<file path="src/rtl/cache_arb_pkg.sv">
// ---------------------------------------------------------------------------
// cache_arb_pkg
// Shared definitions for the icache/dcache backing-memory arbiter:
//   - arb_state_e : FSM encoding (IDLE=0, REQ=1, WAIT_RESP=2, RESP=3)
//   - owner_e     : which requester owns the in-flight transaction
//   - RW_READ / RW_WRITE : memory request direction
//   - STARVE_CNT_W : width of the anti-starvation counter (limit 1..15)
// ---------------------------------------------------------------------------
package cache_arb_pkg;

    typedef enum logic [1:0] {
        IDLE      = 2'd0,
        REQ       = 2'd1,
        WAIT_RESP = 2'd2,
        RESP      = 2'd3
    } arb_state_e;

    typedef enum logic [1:0] {
        OWN_NONE = 2'd0,
        OWN_IC   = 2'd1,
        OWN_DC   = 2'd2
    } owner_e;

    localparam logic RW_READ  = 1'b0;
    localparam logic RW_WRITE = 1'b1;

    localparam int STARVE_CNT_W = 4;

endpackage : cache_arb_pkg

</file>
<file path="src/rtl/arb_starve_counter.sv">
// ---------------------------------------------------------------------------
// arb_starve_counter
// Counts consecutive dcache grants taken while the icache was waiting and
// raises force_ic_o once that count reaches STARVE_LIMIT, so the icache wins
// the next arbitration.
// Ports:
//   clk          - clock
//   rst_n_i      - asynchronous active-low reset
//   in_idle_i    - arbiter is in IDLE (arbitration cycle)
//   ic_waiting_i - icache request valid
//   grant_ic_i   - icache handshake this cycle
//   grant_dc_i   - dcache handshake this cycle
//   force_ic_o   - icache must win the next arbitration it takes part in
// ---------------------------------------------------------------------------
module arb_starve_counter
    import cache_arb_pkg::*;
#(
    parameter int STARVE_LIMIT = 4
) (
    input  logic clk,
    input  logic rst_n_i,
    input  logic in_idle_i,
    input  logic ic_waiting_i,
    input  logic grant_ic_i,
    input  logic grant_dc_i,
    output logic force_ic_o
);

    localparam logic [STARVE_CNT_W-1:0] LIMIT = STARVE_CNT_W'(STARVE_LIMIT);

    logic [STARVE_CNT_W-1:0] cnt_q;
    logic [STARVE_CNT_W-1:0] cnt_d;

    always_comb begin
        cnt_d = cnt_q;
        if (grant_ic_i) begin
            cnt_d = '0;
        end else if (grant_dc_i && ic_waiting_i) begin
            // Saturate so a long dcache burst cannot wrap the count back to 0.
            cnt_d = (cnt_q == LIMIT) ? LIMIT : cnt_q + 1'b1;
        end else if (in_idle_i && !ic_waiting_i) begin
            cnt_d = '0;
        end
    end

    always_ff @(posedge clk or negedge rst_n_i) begin
        if (!rst_n_i) begin
            cnt_q <= '0;
        end else begin
            cnt_q <= cnt_d;
        end
    end

    assign force_ic_o = (cnt_q == LIMIT);

endmodule : arb_starve_counter

</file>
<file path="src/rtl/cache_mem_arbiter.sv">
// ---------------------------------------------------------------------------
// cache_mem_arbiter
// Shares one backing-memory port between the icache refill path (reads only)
// and the dcache refill/writeback path. One memory transaction in flight at a
// time; dcache has priority, bounded by an anti-starvation counter for icache.
//
// Ports:
//   clk, reset_n                 - clock, asynchronous active-low reset
//   ic_req_*  / ic_resp_*        - icache valid/ready request, 1-cycle response
//   dc_req_*  / dc_resp_*        - dcache valid/ready request (rw/wdata/wmask),
//                                  1-cycle response (data 0 for writes)
//   mem_req_* / mem_resp_*       - memory valid/ready request, read response
//   busy                         - FSM not in IDLE
// Optional feature (macro CACHE_MEM_ARB_PERF_EN):
//   perf_ic_grants, perf_dc_grants, perf_wait_cycles - wrapping 32-bit
//   counters of grants and of cycles with a request pending but no handshake.
// ---------------------------------------------------------------------------
module cache_mem_arbiter
    import cache_arb_pkg::*;
#(
    parameter int ADDR_W       = 32,
    parameter int DATA_W       = 128,
    parameter int STARVE_LIMIT = 4
) (
    input  logic                clk,
    input  logic                reset_n,
    input  logic                ic_req_valid,
    output logic                ic_req_ready,
    input  logic [ADDR_W-1:0]   ic_req_addr,
    output logic                ic_resp_valid,
    output logic [DATA_W-1:0]   ic_resp_data,
    input  logic                dc_req_valid,
    output logic                dc_req_ready,
    input  logic                dc_req_rw,
    input  logic [ADDR_W-1:0]   dc_req_addr,
    input  logic [DATA_W-1:0]   dc_req_wdata,
    input  logic [DATA_W/8-1:0] dc_req_wmask,
    output logic                dc_resp_valid,
    output logic [DATA_W-1:0]   dc_resp_data,
    output logic                mem_req_valid,
    input  logic                mem_req_ready,
    output logic                mem_req_rw,
    output logic [ADDR_W-1:0]   mem_req_addr,
    output logic [DATA_W-1:0]   mem_req_wdata,
    output logic [DATA_W/8-1:0] mem_req_wmask,
    input  logic                mem_resp_valid,
    input  logic [DATA_W-1:0]   mem_resp_data,
    output logic                busy
`ifdef CACHE_MEM_ARB_PERF_EN
    ,
    output logic [31:0]         perf_ic_grants,
    output logic [31:0]         perf_dc_grants,
    output logic [31:0]         perf_wait_cycles
`endif
);

    arb_state_e            state_q, state_d;
    owner_e                owner_q, owner_d;
    logic                  rw_q, rw_d;
    logic [ADDR_W-1:0]     addr_q, addr_d;
    logic [DATA_W-1:0]     wdata_q, wdata_d;
    logic [DATA_W/8-1:0]   wmask_q, wmask_d;
    logic [DATA_W-1:0]     rdata_q, rdata_d;

    logic in_idle;
    logic force_ic;
    logic grant_dc;
    logic grant_ic;

    assign in_idle = (state_q == IDLE);

    // Readys are gated by reset_n so they drop immediately on an asynchronous
    // reset even while a requester keeps valid high.
    assign grant_dc = in_idle && reset_n && dc_req_valid &&
                      !(ic_req_valid && force_ic);
    assign grant_ic = in_idle && reset_n && ic_req_valid && !grant_dc;

    assign dc_req_ready = grant_dc;
    assign ic_req_ready = grant_ic;

    arb_starve_counter #(
        .STARVE_LIMIT (STARVE_LIMIT)
    ) u_starve (
        .clk          (clk),
        .rst_n_i      (reset_n),
        .in_idle_i    (in_idle),
        .ic_waiting_i (ic_req_valid),
        .grant_ic_i   (grant_ic),
        .grant_dc_i   (grant_dc),
        .force_ic_o   (force_ic)
    );

    always_comb begin
        state_d = state_q;
        owner_d = owner_q;
        rw_d    = rw_q;
        addr_d  = addr_q;
        wdata_d = wdata_q;
        wmask_d = wmask_q;
        rdata_d = rdata_q;
        case (state_q)
            IDLE: begin
                if (grant_dc) begin
                    owner_d = OWN_DC;
                    rw_d    = dc_req_rw;
                    addr_d  = dc_req_addr;
                    wdata_d = dc_req_wdata;
                    wmask_d = dc_req_wmask;
                    rdata_d = '0;   // writes report zero data
                    state_d = REQ;
                end else if (grant_ic) begin
                    owner_d = OWN_IC;
                    rw_d    = RW_READ;
                    addr_d  = ic_req_addr;
                    wdata_d = '0;
                    wmask_d = '0;
                    rdata_d = '0;
                    state_d = REQ;
                end
            end
            REQ: begin
                if (mem_req_ready) begin
                    state_d = (rw_q == RW_WRITE) ? RESP : WAIT_RESP;
                end
            end
            WAIT_RESP: begin
                if (mem_resp_valid) begin
                    rdata_d = mem_resp_data;
                    state_d = RESP;
                end
            end
            RESP: begin
                owner_d = OWN_NONE;
                state_d = IDLE;
            end
            default: begin
                state_d = IDLE;
            end
        endcase
    end

    always_ff @(posedge clk or negedge reset_n) begin
        if (!reset_n) begin
            state_q <= IDLE;
            owner_q <= OWN_NONE;
            rw_q    <= RW_READ;
            addr_q  <= '0;
            wdata_q <= '0;
            wmask_q <= '0;
            rdata_q <= '0;
        end else begin
            state_q <= state_d;
            owner_q <= owner_d;
            rw_q    <= rw_d;
            addr_q  <= addr_d;
            wdata_q <= wdata_d;
            wmask_q <= wmask_d;
            rdata_q <= rdata_d;
        end
    end

    assign mem_req_valid = (state_q == REQ);
    assign mem_req_rw    = rw_q;
    assign mem_req_addr  = addr_q;
    assign mem_req_wdata = wdata_q;
    assign mem_req_wmask = wmask_q;

    assign ic_resp_valid = (state_q == RESP) && (owner_q == OWN_IC);
    assign dc_resp_valid = (state_q == RESP) && (owner_q == OWN_DC);
    assign ic_resp_data  = ic_resp_valid ? rdata_q : '0;
    assign dc_resp_data  = dc_resp_valid ? rdata_q : '0;

    assign busy = !in_idle;

`ifdef CACHE_MEM_ARB_PERF_EN
    logic [31:0] perf_ic_q;
    logic [31:0] perf_dc_q;
    logic [31:0] perf_wait_q;
    logic        wait_cycle;

    assign wait_cycle = (ic_req_valid || dc_req_valid) && !(grant_ic || grant_dc);

    always_ff @(posedge clk or negedge reset_n) begin
        if (!reset_n) begin
            perf_ic_q   <= '0;
            perf_dc_q   <= '0;
            perf_wait_q <= '0;
        end else begin
            perf_ic_q   <= perf_ic_q + 32'(grant_ic);
            perf_dc_q   <= perf_dc_q + 32'(grant_dc);
            perf_wait_q <= perf_wait_q + 32'(wait_cycle);
        end
    end

    assign perf_ic_grants   = perf_ic_q;
    assign perf_dc_grants   = perf_dc_q;
    assign perf_wait_cycles = perf_wait_q;
`endif

endmodule : cache_mem_arbiter
</file>
<file path="config.mk">
export PLATFORM = ihp-sg13g2
export DESIGN_NAME = cache_mem_arbiter
export DESIGN_NICKNAME = d
export VERILOG_FILES = /design/src/rtl/cache_arb_pkg.sv /design/src/rtl/arb_starve_counter.sv /design/src/rtl/cache_mem_arbiter.sv
export SDC_FILE = /design/constraint.sdc
export NUM_CORES = 1
export LEC_CHECK = 0
export ABC_AREA = 1
export BUFFER_PORTS_ARGS = -buffer_cell sg13g2_buf_2
export CORE_ASPECT_RATIO = 1.1
export CORE_MARGIN = 17
export CORE_UTILIZATION = 45
export CTS_BUF_LIST = sg13g2_buf_8
export CTS_CLUSTER_DIAMETER = 40
export DETAILED_ROUTE_END_ITERATION = 6
export PLACE_DENSITY_LB_ADDON = 0.12
export SLEW_MARGIN = 20
export SYNTH_ARGS = -nofsm -noshare
export SYNTH_HDL_FRONTEND = slang
export SYNTH_HIERARCHICAL = 1
export SYNTH_SLANG_ARGS = --single-unit
export TNS_END_PERCENT = 50
</file>
<file path="constraint.sdc">
create_clock -name clk -period 1.3 [get_ports clk]
set_input_delay 0.26 -clock clk [delete_from_list [all_inputs] [get_ports clk]]
set_output_delay 0.26 -clock clk [all_outputs]
set_load 0.01 [all_outputs]
</file>
* Word-level counts from Yosys, hierarchy flattened *
Index checks and enable logic that the tools add are counted.

storage, ports and cells
  register bits = 313
  bits of input ports = 343
  logic and storage cells = 66

operators by class
  $add $sub $neg = 1
  equal/unequal tests = 9
  mux-type cells = 25
  reductions and logical operators = 23

operators by type and width
  operator               number
  $mux W128              6
  $pmux W128 S2          1
  $mux W32               2
  $mux W16               2
  $mux W4                4
  $logic_and A1 B1 Y1    10
  $mux W2                5
  $pmux W2 S4            1
  $eq A2 B2 Y1 const B   3
  $reduce_and A3 Y1      2
  $reduce_bool A2 Y1     3
  $add A4 B1 Y4 const B  1
  $eq A2 B1 Y1 const B   2
  $eq A4 B3 Y1 const B   1
  $logic_not A1 Y1       4
  $pmux W2 S2            1
  $reduce_and A2 Y1      2
  $mux W1                3
  $ne A3 B2 Y1 const B   1
  $reduce_bool A3 Y1     1
  $logic_not A2 Y1       1
  $ne A2 B1 Y1 const B   1
  $ne A2 B2 Y1 const B   1

* Depth between registers and ports, before layout *
Gate-level depths: netlist of run 1.

  word-level depth = 9
  gate-level depth with buffers = 15
  gate-level depth less buffers = 12

* Cells and area by module *
The synthesis of run 1 kept the hierarchy.

by module, submodules not included
  module              instances  cells an instance  area an instance (um2)  sequential area each (um2)
  cache_mem_arbiter   1          1843               28495.2                 15137.5
  arb_starve_counter  1          33                 444.5                   196.0

* Worst setup path before layout of run 1 *
Ideal clock, no wire load.

  kind = register to register
  start = register u_starve.cnt_q[0]
  end = register u_starve.cnt_q[0]
  library setup time = 0.117 ns
  arrival = 1.174 ns
  data required time = 1.183 ns
  setup slack = 0.009 ns
  cell stages (with the launch flop) = 15
  path buffers = 3
  period minus slack after synthesis = 1.291 ns
  path through = dfrbpq_1 > inv_1 > nand2_1 > nand2b_1 > inv_1 > a21oi_1 > nand2_1 > buf_2 > inv_1 > buf_4 > buf_2 > nand2_2 > nor2_2 > nand3_1 > nand2_1

on the way
  longest elaborated chain between the ends = 7
  elaborated cells on any way between the ends = 12
  classes of those cells = add/sub (1); eq/ne (1); mux (3); reduce/logical (7)

RTL lines
  element                                                  line                                               text
  from (decl)                                              arb_starve_counter.sv:31                           logic [STARVE_CNT_W-1:0] cnt_q;
  from (signal assigned)                                   arb_starve_counter.sv:50                           cnt_q <= cnt_d;
  $eq A4 B3 Y1 *                                           arb_starve_counter.sv:54                           assign force_ic_o = (cnt_q == LIMIT);
  via force_ic                                             cache_mem_arbiter.sv:66                            logic force_ic;
  $logic_and A1 B1 Y1 *                                    cache_mem_arbiter.sv:75                            !(ic_req_valid && force_ic);
  $logic_not A1 Y1 *                                       cache_mem_arbiter.sv:75
  $logic_and A1 B1 Y1 *                                    cache_mem_arbiter.sv:74                            assign grant_dc = in_idle && reset_n && dc_req_valid &&
  via dc_req_ready                                         cache_mem_arbiter.sv:33                            output logic dc_req_ready,
  $logic_and A1 B1 Y1 or $logic_not A1 Y1 (tied branches)  arb_starve_counter.sv:38, cache_mem_arbiter.sv:76
  $mux W4 or $logic_and A1 B1 Y1 (tied branches)           arb_starve_counter.sv:38, cache_mem_arbiter.sv:76
  $mux W4 or $reduce_bool A3 Y1 (tied branches)            --

The timed path passes the listed nets; every way through them passes the cells marked *.
A chain may end at the register's enable or synchronous reset.

* Worst setup path in the final report of run 1 *
  start = register owner_q[0]
  end = output dc_resp_data[6]

on the way
  longest elaborated chain between the ends = 3

RTL lines
  element                 line                      text
  from (decl)             cache_mem_arbiter.sv:58   owner_e owner_q, owner_d;
  from (signal assigned)  cache_mem_arbiter.sv:153  owner_q <= owner_d;
  $eq A2 B2 Y1            cache_mem_arbiter.sv:169  assign dc_resp_valid = (state_q == RESP) && (owner_q == OWN_DC);
  $logic_and A1 B1 Y1     cache_mem_arbiter.sv:169
  $mux W128               cache_mem_arbiter.sv:171  assign dc_resp_data = dc_resp_valid ? rdata_q : '0;
  to (decl)               cache_mem_arbiter.sv:39   output logic [DATA_W-1:0] dc_resp_data,

No other way between the ends.

==> results of run 1 <==
## repair_timing
action,in CTS,in global routing
gates resized for setup,260,163
setup buffers,24,27
hold endpoints to repair,0,0
endpoints found under the setup margin,467,573
pin swaps,4,16
## layout make-up
class | instances | area [um2]
timing repair buffer | 1138 | 13200
inverter | 286 | 1590
sequential | 313 | 15300
fill | 2966 | 19600
clock buffer | 89 | 2100
clock inverter | 23 | 183
multi-input combinational | 1143 | 10900
## kinds of logic after synthesis
family | count (synthesis)
AO/OA/AOI/OAI | 180
XOR/XNOR | 1
buffers and inverters | 420
AND/OR/NAND/NOR | 962
flip-flops | 313
## critical path, delay by kind of cell, from the launching register on
family                 cells  cell delay, ps
buffers and inverters      5             440
flip-flops                 1             190
AND/OR/NAND/NOR            3             250
## stage by stage
stage	power, mW	setup TNS (ps)	util [%]	instance area [um2]	setup slack [ps]
after floorplan	27.3	0	-	28900	8.86
after global placement	32.1	-686	60.1	37800	-24.6
after detailed placement	32.5	-7770	60.1	37800	-239
after CTS	41.3	-46900	66.6	41900	-162
after global routing	44.2	-90510	68.8	43300	-272
final	42.3	-37690	68.8	43300	-161
## per-layer routing
metal	part of all wire [%]	track usage (%)	routed length [um]
Metal4	3.2	0.398	2840
Metal3	47	22.7	42200
Metal2	50	30.6	44800
Metal5	0.0044	0	4
## how the worst max path moves through the flow
stage               slack, ps                end  depth (start not counted)         startpoint
finish                   -160    dc_resp_data[6]                          8         owner_q[0]
global placement          -20  mem_req_wdata[29]                         13  u_starve/cnt_q[0]
detailed placement       -240  mem_req_wmask[14]                         14  u_starve/cnt_q[0]
floorplan                   9  u_starve/cnt_q[0]                         14  u_starve/cnt_q[0]
global route             -270    dc_resp_data[6]                          8         owner_q[0]
CTS                      -160   dc_resp_data[28]                          8         owner_q[0]
## report_power, final
part | switching [mW] | internal (mW)
Combinational | 7.33 | 6.40
Sequential | 1.69 | 18.8
Clock | 2.99 | 5.12
Total | 12.0 | 30.3
## flip-flops by register name, summed over array words and instances, names as in the netlist
signal / count
owner_q: 2
u_starve/cnt_q: 4
mem_req_addr: 32
mem_req_wdata: 128
rdata_q: 128
mem_req_rw: 1
state_q: 2
mem_req_wmask: 16
## layout by cell type, fill, tap and decap left out, types with 13 or more instances in the layout
cell type,Yosys,routed
buf_2,48,813
o21ai_1,178,178
buf_16,13,51
inv_2,2,13
nand2_2,243,248
nor2_1,292,70
buf_1,45,172
nand2_1,246,241
buf_4,6,16
nand2b_1,38,38
buf_8,22,175
nand4_1,129,129
inv_1,284,287
dfrbpq_1,313,309
nor2_2,2,224
==> results.toml, run 1 <==
[synthesis]
synthMuxAreaShare_pct = 0
syn-num-nets = 2219
yosysSeqAreaShare_pct = 53.0
synth_compound_area_share_pct = 5.64
synth_cell_types = 22
netlist_instances = 1876
yosys_warnings = 4
synth.area.top_cells = "dfrbpq_1, nand2_2, nor2_1"
yosys.area.top_type = "dfrbpq_1"
synth.most_common_cell = "dfrbpq_1"
syn_area_per_cell_um2 = 15.4
synth_xor_area_share_pct = 0.0502
synth_top_area_share_pct = 53.0
synth_flop_cell = "dfrbpq_1"
synthSimpleGateAreaFrac_pct = 29.2
syn_area_um2 = 28900
synth_top_cells_by_count = "dfrbpq_1, nor2_1, inv_1, nand2_1, nand2_2"
synth_comb_area_leader = "simple AND/OR/NAND/NOR gates"
yosys_register_bits = 313

[sta]
hold_viol = 0
whs_ps = 92.6
drv_fanout = 1
maxSlewHeadroom_pct = 90.4
fin_worst_skew_ps = 10.3
rsz0062_at_grt = "yes"
worst_pin_slew_ps = 241
fin_crit_sh_pct = 112
maxSlewViolCount = 0
fin_crit_ps = 1460
setup_viol_count_final = 477
max_freq_ghz = 0.684
fin_ws_ps = -161

[critical_path]
crit_slowest_cell = "dfrbpq_2"
crit_type = "reg2out"
cp-end-kind = "primary output"
rr_worst_depth = 16
cp-start-kind = "register"
crit_path_max_fanout = 7
r2r-end = "u_starve/cnt_q[0]"
path_cells = "nand2b_1 > nor2_2 > inv_2 > buf_16 > buf_8 > buf_4 > nor2_2 > buf_2"
cpMostUsedCell = "nor2_2"
max_stage_delay_ps = 190
crit_arrival_ps = 1200
reg2reg_slack_ps = -120
timing.rr.start = "u_starve/cnt_q[0]"
cp.required_ps = 1040

[min_path]
min_path_cells = 3
holdCritStartpoint = "dc_req_wdata[77]"
hold_end = "mem_req_wdata[77]"
hold_path_class = "in2reg"

[grt]
grt_pass1_wl_mm = 125
track_usage_pct = 13.2
grt_max_degree = 17
grt_overflow = 0
grt_pass1_vias = 16600
antenna_found_initial = 0

[placed_design]
post-dp-hpwl_mm = 71.4
port_buffers = 781
place_congestion = 0.646
dp_cells = 2843

[drt]
ant_nets = 0
drt_first_pass_iters = 5
viasPerCell = 5.38
finalWirelength_mm = 89.9
post_drt_wl_per_cell_um = 30.0
drcViolationCount = 0
first_iter_violations = 1236
num_vias = 16100

[cts]
cts_buffers = 75
cts.sinks = 313
clk_pin_slew_ps = 30
cts_hold_buf = 0
clock_latency_ps = 330
cts_root_buf = "buf_8"
h-tree-depth = 4
cts_buffer_depth = 3
cts_tree = "done"

[die]
top_level_ports = 782
core_um2 = 63000
start_util_pct = 46.0
die_x_um = 276
die_h_um = 300
fp.dieArea_um2 = 82700
rows = 69
taps = 0

[layout]
syn2layout_area_growth_pct = 49.7
nNetsFinal = 3300
antennaDiodeCount = 0
final_cell_count_no_fill = 2992
layout-drive-gt1-share_pct = 52.0

[power]
p_per_area_nw_per_um2 = 977
vdd_drop_max_v = 0.0402
cellLeakagePower_nw = 1630

[run]
drv_cap = 0

[run_status]
status = "finished with violations"
violations = "fanout limit, setup timing"
Power figures use the tool's default switching activity.
==> inputs of run 2 (changes only) <==
ABC_AREA = unset   (was 1)
==> run 2 against run 1 <==
  * The flow still finishes with violations (fanout limit, setup timing)
  * Final cell count decreased by 8.9%
  * Sequential cell count stayed put
  * Non-clock buffer count is 31 lower
  * Synthesized area shrank 4.4%
  * Setup slack lost 44 ps
  * First-iteration DRC count decreased by 26%
  * Count of clock-buffer cells in the layout fell by 3
  * Clock power decreased by 2%
  * Utilization is 0.80 points lower
  * Sequential power is 2% higher
  * Critical path depth decreased by 1
  * Maximum frequency decreased by 2.9%
==> results.toml, run 2 <==
[placed_design]
port_buffers = 781
post-dp-hpwl_mm = 70.2
place_congestion = 0.662

[synthesis]
syn_area_per_cell_um2 = 17.0
synth_cell_types = 29
synth.area.top_cells = "dfrbpq_1, and2_1, a21o_1"
synth_top_area_share_pct = 55.5
yosysSeqAreaShare_pct = 55.5
synth.most_common_cell = "dfrbpq_1"
netlist_instances = 1629
yosys_register_bits = 313
yosys_warnings = 4
synth_top_cells_by_count = "dfrbpq_1, and2_1, inv_1, nand2_1, o21ai_1"
syn_area_um2 = 27700
yosys.area.top_type = "dfrbpq_1"
syn-num-nets = 1972
synth_flop_cell = "dfrbpq_1"

[drt]
drt_first_pass_iters = 4
finalWirelength_mm = 85.6
viasPerCell = 5.62
first_iter_violations = 915
post_drt_wl_per_cell_um = 31.4
num_vias = 15300
ant_nets = 0
drcViolationCount = 0

[sta]
max_freq_ghz = 0.664
final.setup.tns_ps = -56560
maxSlewViolCount = 0
hold_viol = 0
whs_ps = 100
rsz0062_at_grt = "yes"
setup_viol_count_final = 512
fin_worst_skew_ps = 12.6
fin_crit_sh_pct = 116
worst_pin_slew_ps = 243
fin_crit_ps = 1510
drv_fanout = 1
maxSlewHeadroom_pct = 90.3
fin_ws_ps = -205

[grt]
track_usage_pct = 13.4
grt_max_degree = 17
grt_pass1_vias = 16100
antenna_found_initial = 0
grt_pass1_wl_mm = 122
grt_overflow = 0

[critical_path]
cp.required_ps = 1040
cp-start-kind = "register"
crit_path_max_fanout = 8
crit_type = "reg2out"
crit_arrival_ps = 1250
critical_path_buf_inv_count = 4
max_stage_delay_ps = 190
cp-end-kind = "primary output"
path_delay_family = "buffers and inverters"
crit_slowest_cell = "dfrbpq_2"
path_cells = "nand2_2 > nor3_2 > buf_8 > buf_8 > buf_2 > and2_1 > buf_2"
crit_start = "state_q[1]"
timing.rr.start = "state_q[0]"

[run_status]
status = "finished with violations"
violations = "fanout limit, setup timing"

[die]
die_x_um = 270
core_um2 = 60600
top_level_ports = 782
fp.dieArea_um2 = 79500
rows = 68
die_h_um = 294
start_util_pct = 45.7
taps = 0

[power]
vdd_drop_max_v = 0.0183
p_per_area_nw_per_um2 = 980
cellLeakagePower_nw = 1580

[layout]
nFillCells = 2925
nNetsFinal = 3029
syn2layout_area_growth_pct = 49.0
layout-drive-gt1-share_pct = 39.6
layout_common_cells = "buf_2, dfrbpq_1, and2_1"
final_common_cell = "buf_2"
antennaDiodeCount = 0

[cts]
cts.sinks = 313
cts_buffers = 74
cts_root_buf = "buf_8"
clk_pin_slew_ps = 30
h-tree-depth = 4
cts_buffer_depth = 3
cts_tree = "done"
clock_latency_ps = 330

[min_path]
holdCritStartpoint = "dc_req_wdata[123]"
hold_path_class = "in2reg"

[run]
drv_cap = 0
-- run 2: what timing repair did --
action	in CTS	in global routing
pin swaps	4	10
hold endpoints to repair	0	0
resized for setup	87	102
setup buffers	7	19
hold buffers	0	0
gates cloned	0	0
endpoints found under the setup margin	282	559
-- run 2: path summary, 6_finish.rpt --
check	end	slack (ps)	cells after the start
max in group asynchronous	rdata_q[110]	410	4
min in group asynchronous	mem_req_wdata[1]	330	2
setup reg to reg	rdata_q[111]	-130	11
hold reg to reg	mem_req_wdata[17]	280	2
hold / removal	mem_req_wdata[123]	100	3
setup / recovery	dc_resp_data[98]	-210	7
-- run 2: area by class of cell --
class / instances / area [um2] / share of cell area, %
clock buffer: 86 / 2030 / 4.92
clock inverter: 31 / 229 / 0.555
timing repair buffer: 1107 / 12500 / 30.3
multi-input combinational: 1035 / 10300 / 24.9
inverter: 155 / 853 / 2.07
sequential: 313 / 15300 / 37.2
-- run 2: cell families after synthesis --
| family | after synthesis | share of synthesized area, % |
|---|---|---|
| xor gates and xnor gates | 1 | 0.0525 |
| buffers and inverters | 281 | 7.51 |
| and+or+nand+nor | 563 | 16.9 |
| AOI/OAI and AO/OA | 406 | 15.9 |
| muxes | 65 | 4.27 |
| DFF | 313 | 55.5 |
-- run 2: power breakdown --
part | total, mW | switching, mW | internal, mW
sequential | 21.0 | 2.05 | 18.9
combinational | 11.5 | 5.46 | 6.00
clock | 7.95 | 2.98 | 4.97
-- run 2: worst register-to-register path: stages (launching register included) --
cell      delay [ps]
dfrbpq_2         180
buf_1             70
buf_2             80
or2_1            130
inv_2             50
buf_1             70
nand3_1          120
a21o_1           180
buf_8            120
buf_8            100
buf_4             90
a21o_1           120
-- run 2: per-layer routing --
metal	part of all wire [%]	up-vias	track usage (%)	routed length, um
Metal1	-	7800	-	-
Metal2	49	7236	30.7	42100
Metal3	48	279	23.4	41400
Metal4	2.3	2	0.190	1970
Metal5	0.11	-	0.0564	93
-- run 2: metrics by stage --
stage	total power, mW	utilization (%)	setup WS [ps]	area, um2	cells
floorplan	25.6	-	-26.7	27700	1629
global placement	30.9	60.7	19.1	36800	2583
detailed placement	31.2	60.7	-14.0	36800	2586
CTS	39.6	66.0	-282	40000	2709
global route	42.1	68.0	-314	41200	2727
finish	40.4	68.0	-205	41200	2727
==> inputs of run 3 (changes only) <==
CORE_UTILIZATION = 49   (was 45)
SETUP_SLACK_MARGIN = 0.3   (was unset)
SLEW_MARGIN = unset   (was 20)
clock period = 1.5 ns   (was 1.3 ns; I/O delays follow)
==> run 3 against run 2 <==
  * The run still ends with fanout limit, setup timing unresolved
  * Sequential share of layout area increased by 0.15 points
  * Clock skew rose by 0.57 ps
  * Via count up 2.6%
  * Sequential cell count did not move
  * Non-clock buffer count up 4
  * Count of clock-buffer cells in the layout rose by 3
  * Setup slack improved by 49 ps
  * Worst hold slack gained 39 ps
  * Critical path depth is 11 higher
  * Total power is 14% lower
  * Utilization increased by 5.9 points
  * First-iteration DRC count increased by 5.9%
  * Critical path type is now reg2reg
  * Critical endpoint is now owner_q[1]
  * Largest cell class unchanged
  * Largest power group unchanged
  * Highest routed layer unchanged
==> results.toml, run 3 (same netlist as run 2, synthesis figures left out) <==
[sta]
max_freq_ghz = 0.604
whs_ps = 139
worst_pin_slew_ps = 264
maxSlewViolCount = 0
maxSlewHeadroom_pct = 89.5
fin_worst_skew_ps = 13.1
hold_viol = 0
rsz0062_at_grt = "yes"
drv_fanout = 1
fin_ws_ps = -156
setup_viol_count_final = 117
fin_crit_ps = 1660
fin_crit_sh_pct = 110

[run]
drv_cap = 0

[cts]
h-tree-depth = 4
clk_pin_slew_ps = 30
cts_root_buf = "buf_8"
clock_latency_ps = 330
cts_buffers = 74
cts_buffer_depth = 3
cts_tree = "done"
cts_hold_buf = 0
cts.sinks = 313

[grt]
antenna_found_initial = 0
grt_pass1_wl_mm = 121
grt_pass1_vias = 16000
grt_overflow = 0
grt_max_degree = 17
track_usage_pct = 14.3

[critical_path]
r2r-end = "owner_q[1]"
cp-end-kind = "register"
crit_path_max_fanout = 4
cp-start-kind = "register"
timing.rr.start = "state_q[0]"
rr_worst_depth = 18
crit_arrival_ps = 1860
cp.required_ps = 1700
reg2reg_slack_ps = -160
crit_type = "reg2reg"

[layout]
nFillCells = 2395
antennaDiodeCount = 0
final_common_cell = "buf_2"
nNetsFinal = 3033
fin_util_pct = 73.9
seqCellArea_um2 = 15300
syn2layout_area_growth_pct = 48.5
final_cell_count_no_fill = 2729
multi_input_area_um2 = 10300
layout_common_cells = "buf_2, dfrbpq_1, and2_1"
layout-drive-gt1-share_pct = 38.6

[die]
top_level_ports = 782
taps = 0
die_x_um = 261
start_util_pct = 49.8
fp.dieArea_um2 = 73800
die_h_um = 283
rows = 65
core_um2 = 55500

[power]
cellLeakagePower_nw = 1310
vdd_drop_max_v = 0.0162
p_per_area_nw_per_um2 = 848
switching_share_pct = 26.3
power_switching_mw = 9.14
combPwrFrac_pct = 27.0
power.total_mw = 34.8
power_frac_seq_pct = 52.8
p_int_mw = 25.7
p_clk_share_pct = 20.2

[min_path]
hold_path_class = "in2reg"
min_path_cells = 3
hold_end = "mem_req_wmask[0]"
holdCritStartpoint = "dc_req_wmask[0]"

[drt]
drcViolationCount = 0
finalWirelength_mm = 86.7
num_vias = 15700
metal4_length_mm = 3.15
wl_metal2_mm = 42.1
post_drt_wl_per_cell_um = 31.8
wl_metal3_mm = 41.4
drt_first_pass_iters = 7
ant_nets = 0
viasPerCell = 5.76
first_iter_violations = 969

[run_status]
status = "finished with violations"
violations = "fanout limit, setup timing"

[placed_design]
port_buffers = 781
place_congestion = 0.658
dp_cells = 2563
post-dp-hpwl_mm = 69.5
[run 3: changes by cell type in the layout (fill, tap and decap cells not counted), sizes merged]
cell,before,now
buf,1193,1200
inv,186,181
[run 3: final cells by class]
cell class | count | area share, %
multi-input cells | 1035 | 25.0
flip-flops and latches | 313 | 37.4
inverters | 155 | 2.09
clock inverters | 26 | 0.504
clock buffers | 89 | 5.11
repair buffers | 1111 | 29.9
[run 3: how the worst max path moves through the flow]
stage	from	end	slack, ps	depth (start not counted)
global route	state_q[0]	owner_q[1]	-240	18
CTS	state_q[0]	ic_resp_data[81]	-80	8
finish	state_q[0]	owner_q[1]	-160	18
floorplan	state_q[0]	u_starve/cnt_q[2]	180	11
global placement	ic_req_valid	rdata_q[110]	40	7
detailed placement	state_q[0]	ic_resp_data[13]	-20	8
[run 3: power by group through the flow]
stage | combinational, mW | sequential [mW] | clock (mW)
2_1_floorplan | 4.11 | 18.1 | 0
3_3_place_gp | 8.15 | 18.3 | 0
3_5_place_dp | 8.43 | 18.3 | 0
4_1_cts | 8.93 | 18.3 | 7.06
5_1_grt | 10.1 | 18.6 | 7.42
6_report | 9.39 | 18.4 | 7.04
[run 3: what timing repair did]
item,in CTS,in global routing
gates resized for setup,129,75
gates cloned,0,0
endpoints found under the setup margin,550,573
setup buffers,31,20
pin swaps,6,5
[run 3: metal layers]
| layer | up-vias | GRT usage (%) | share of wire, % |
|---|---|---|---|
| Metal1 | 7791 | - | - |
| Metal2 | 7505 | 33.3 | 49 |
| Metal3 | 409 | 24.8 | 48 |
| Metal4 | 4 | 0.0527 | 3.6 |
| Metal5 | - | 0 | 0.013 |
[run 3: critical path: stages, from the launching register on]
cell and delay [ps]:
dfrbpq_2 190, buf_8 80, buf_8 70, or2_1 120, inv_2 40, nand4_1 120
buf_1 110, buf_1 70, buf_1 70, buf_1 70, buf_1 60, buf_2 90
buf_8 80, buf_8 70, buf_8 70, buf_8 70, buf_8 70, buf_8 70
nand2_2 20
[run 3: per-stage QoR]
| stage | area (um2) | TNS [ps] | setup WS, ps |
|---|---|---|---|
| 3_5_place_dp | 36200 | -103 | -17.8 |
| 6_report | 41100 | -4570 | -156 |
| 5_1_grt | 41100 | -32300 | -240 |
| 3_3_place_gp | 36100 | 0 | 41.0 |
| 4_1_cts | 39900 | -6650 | -79.1 |
| 2_1_floorplan | 27800 | 0 | 180 |
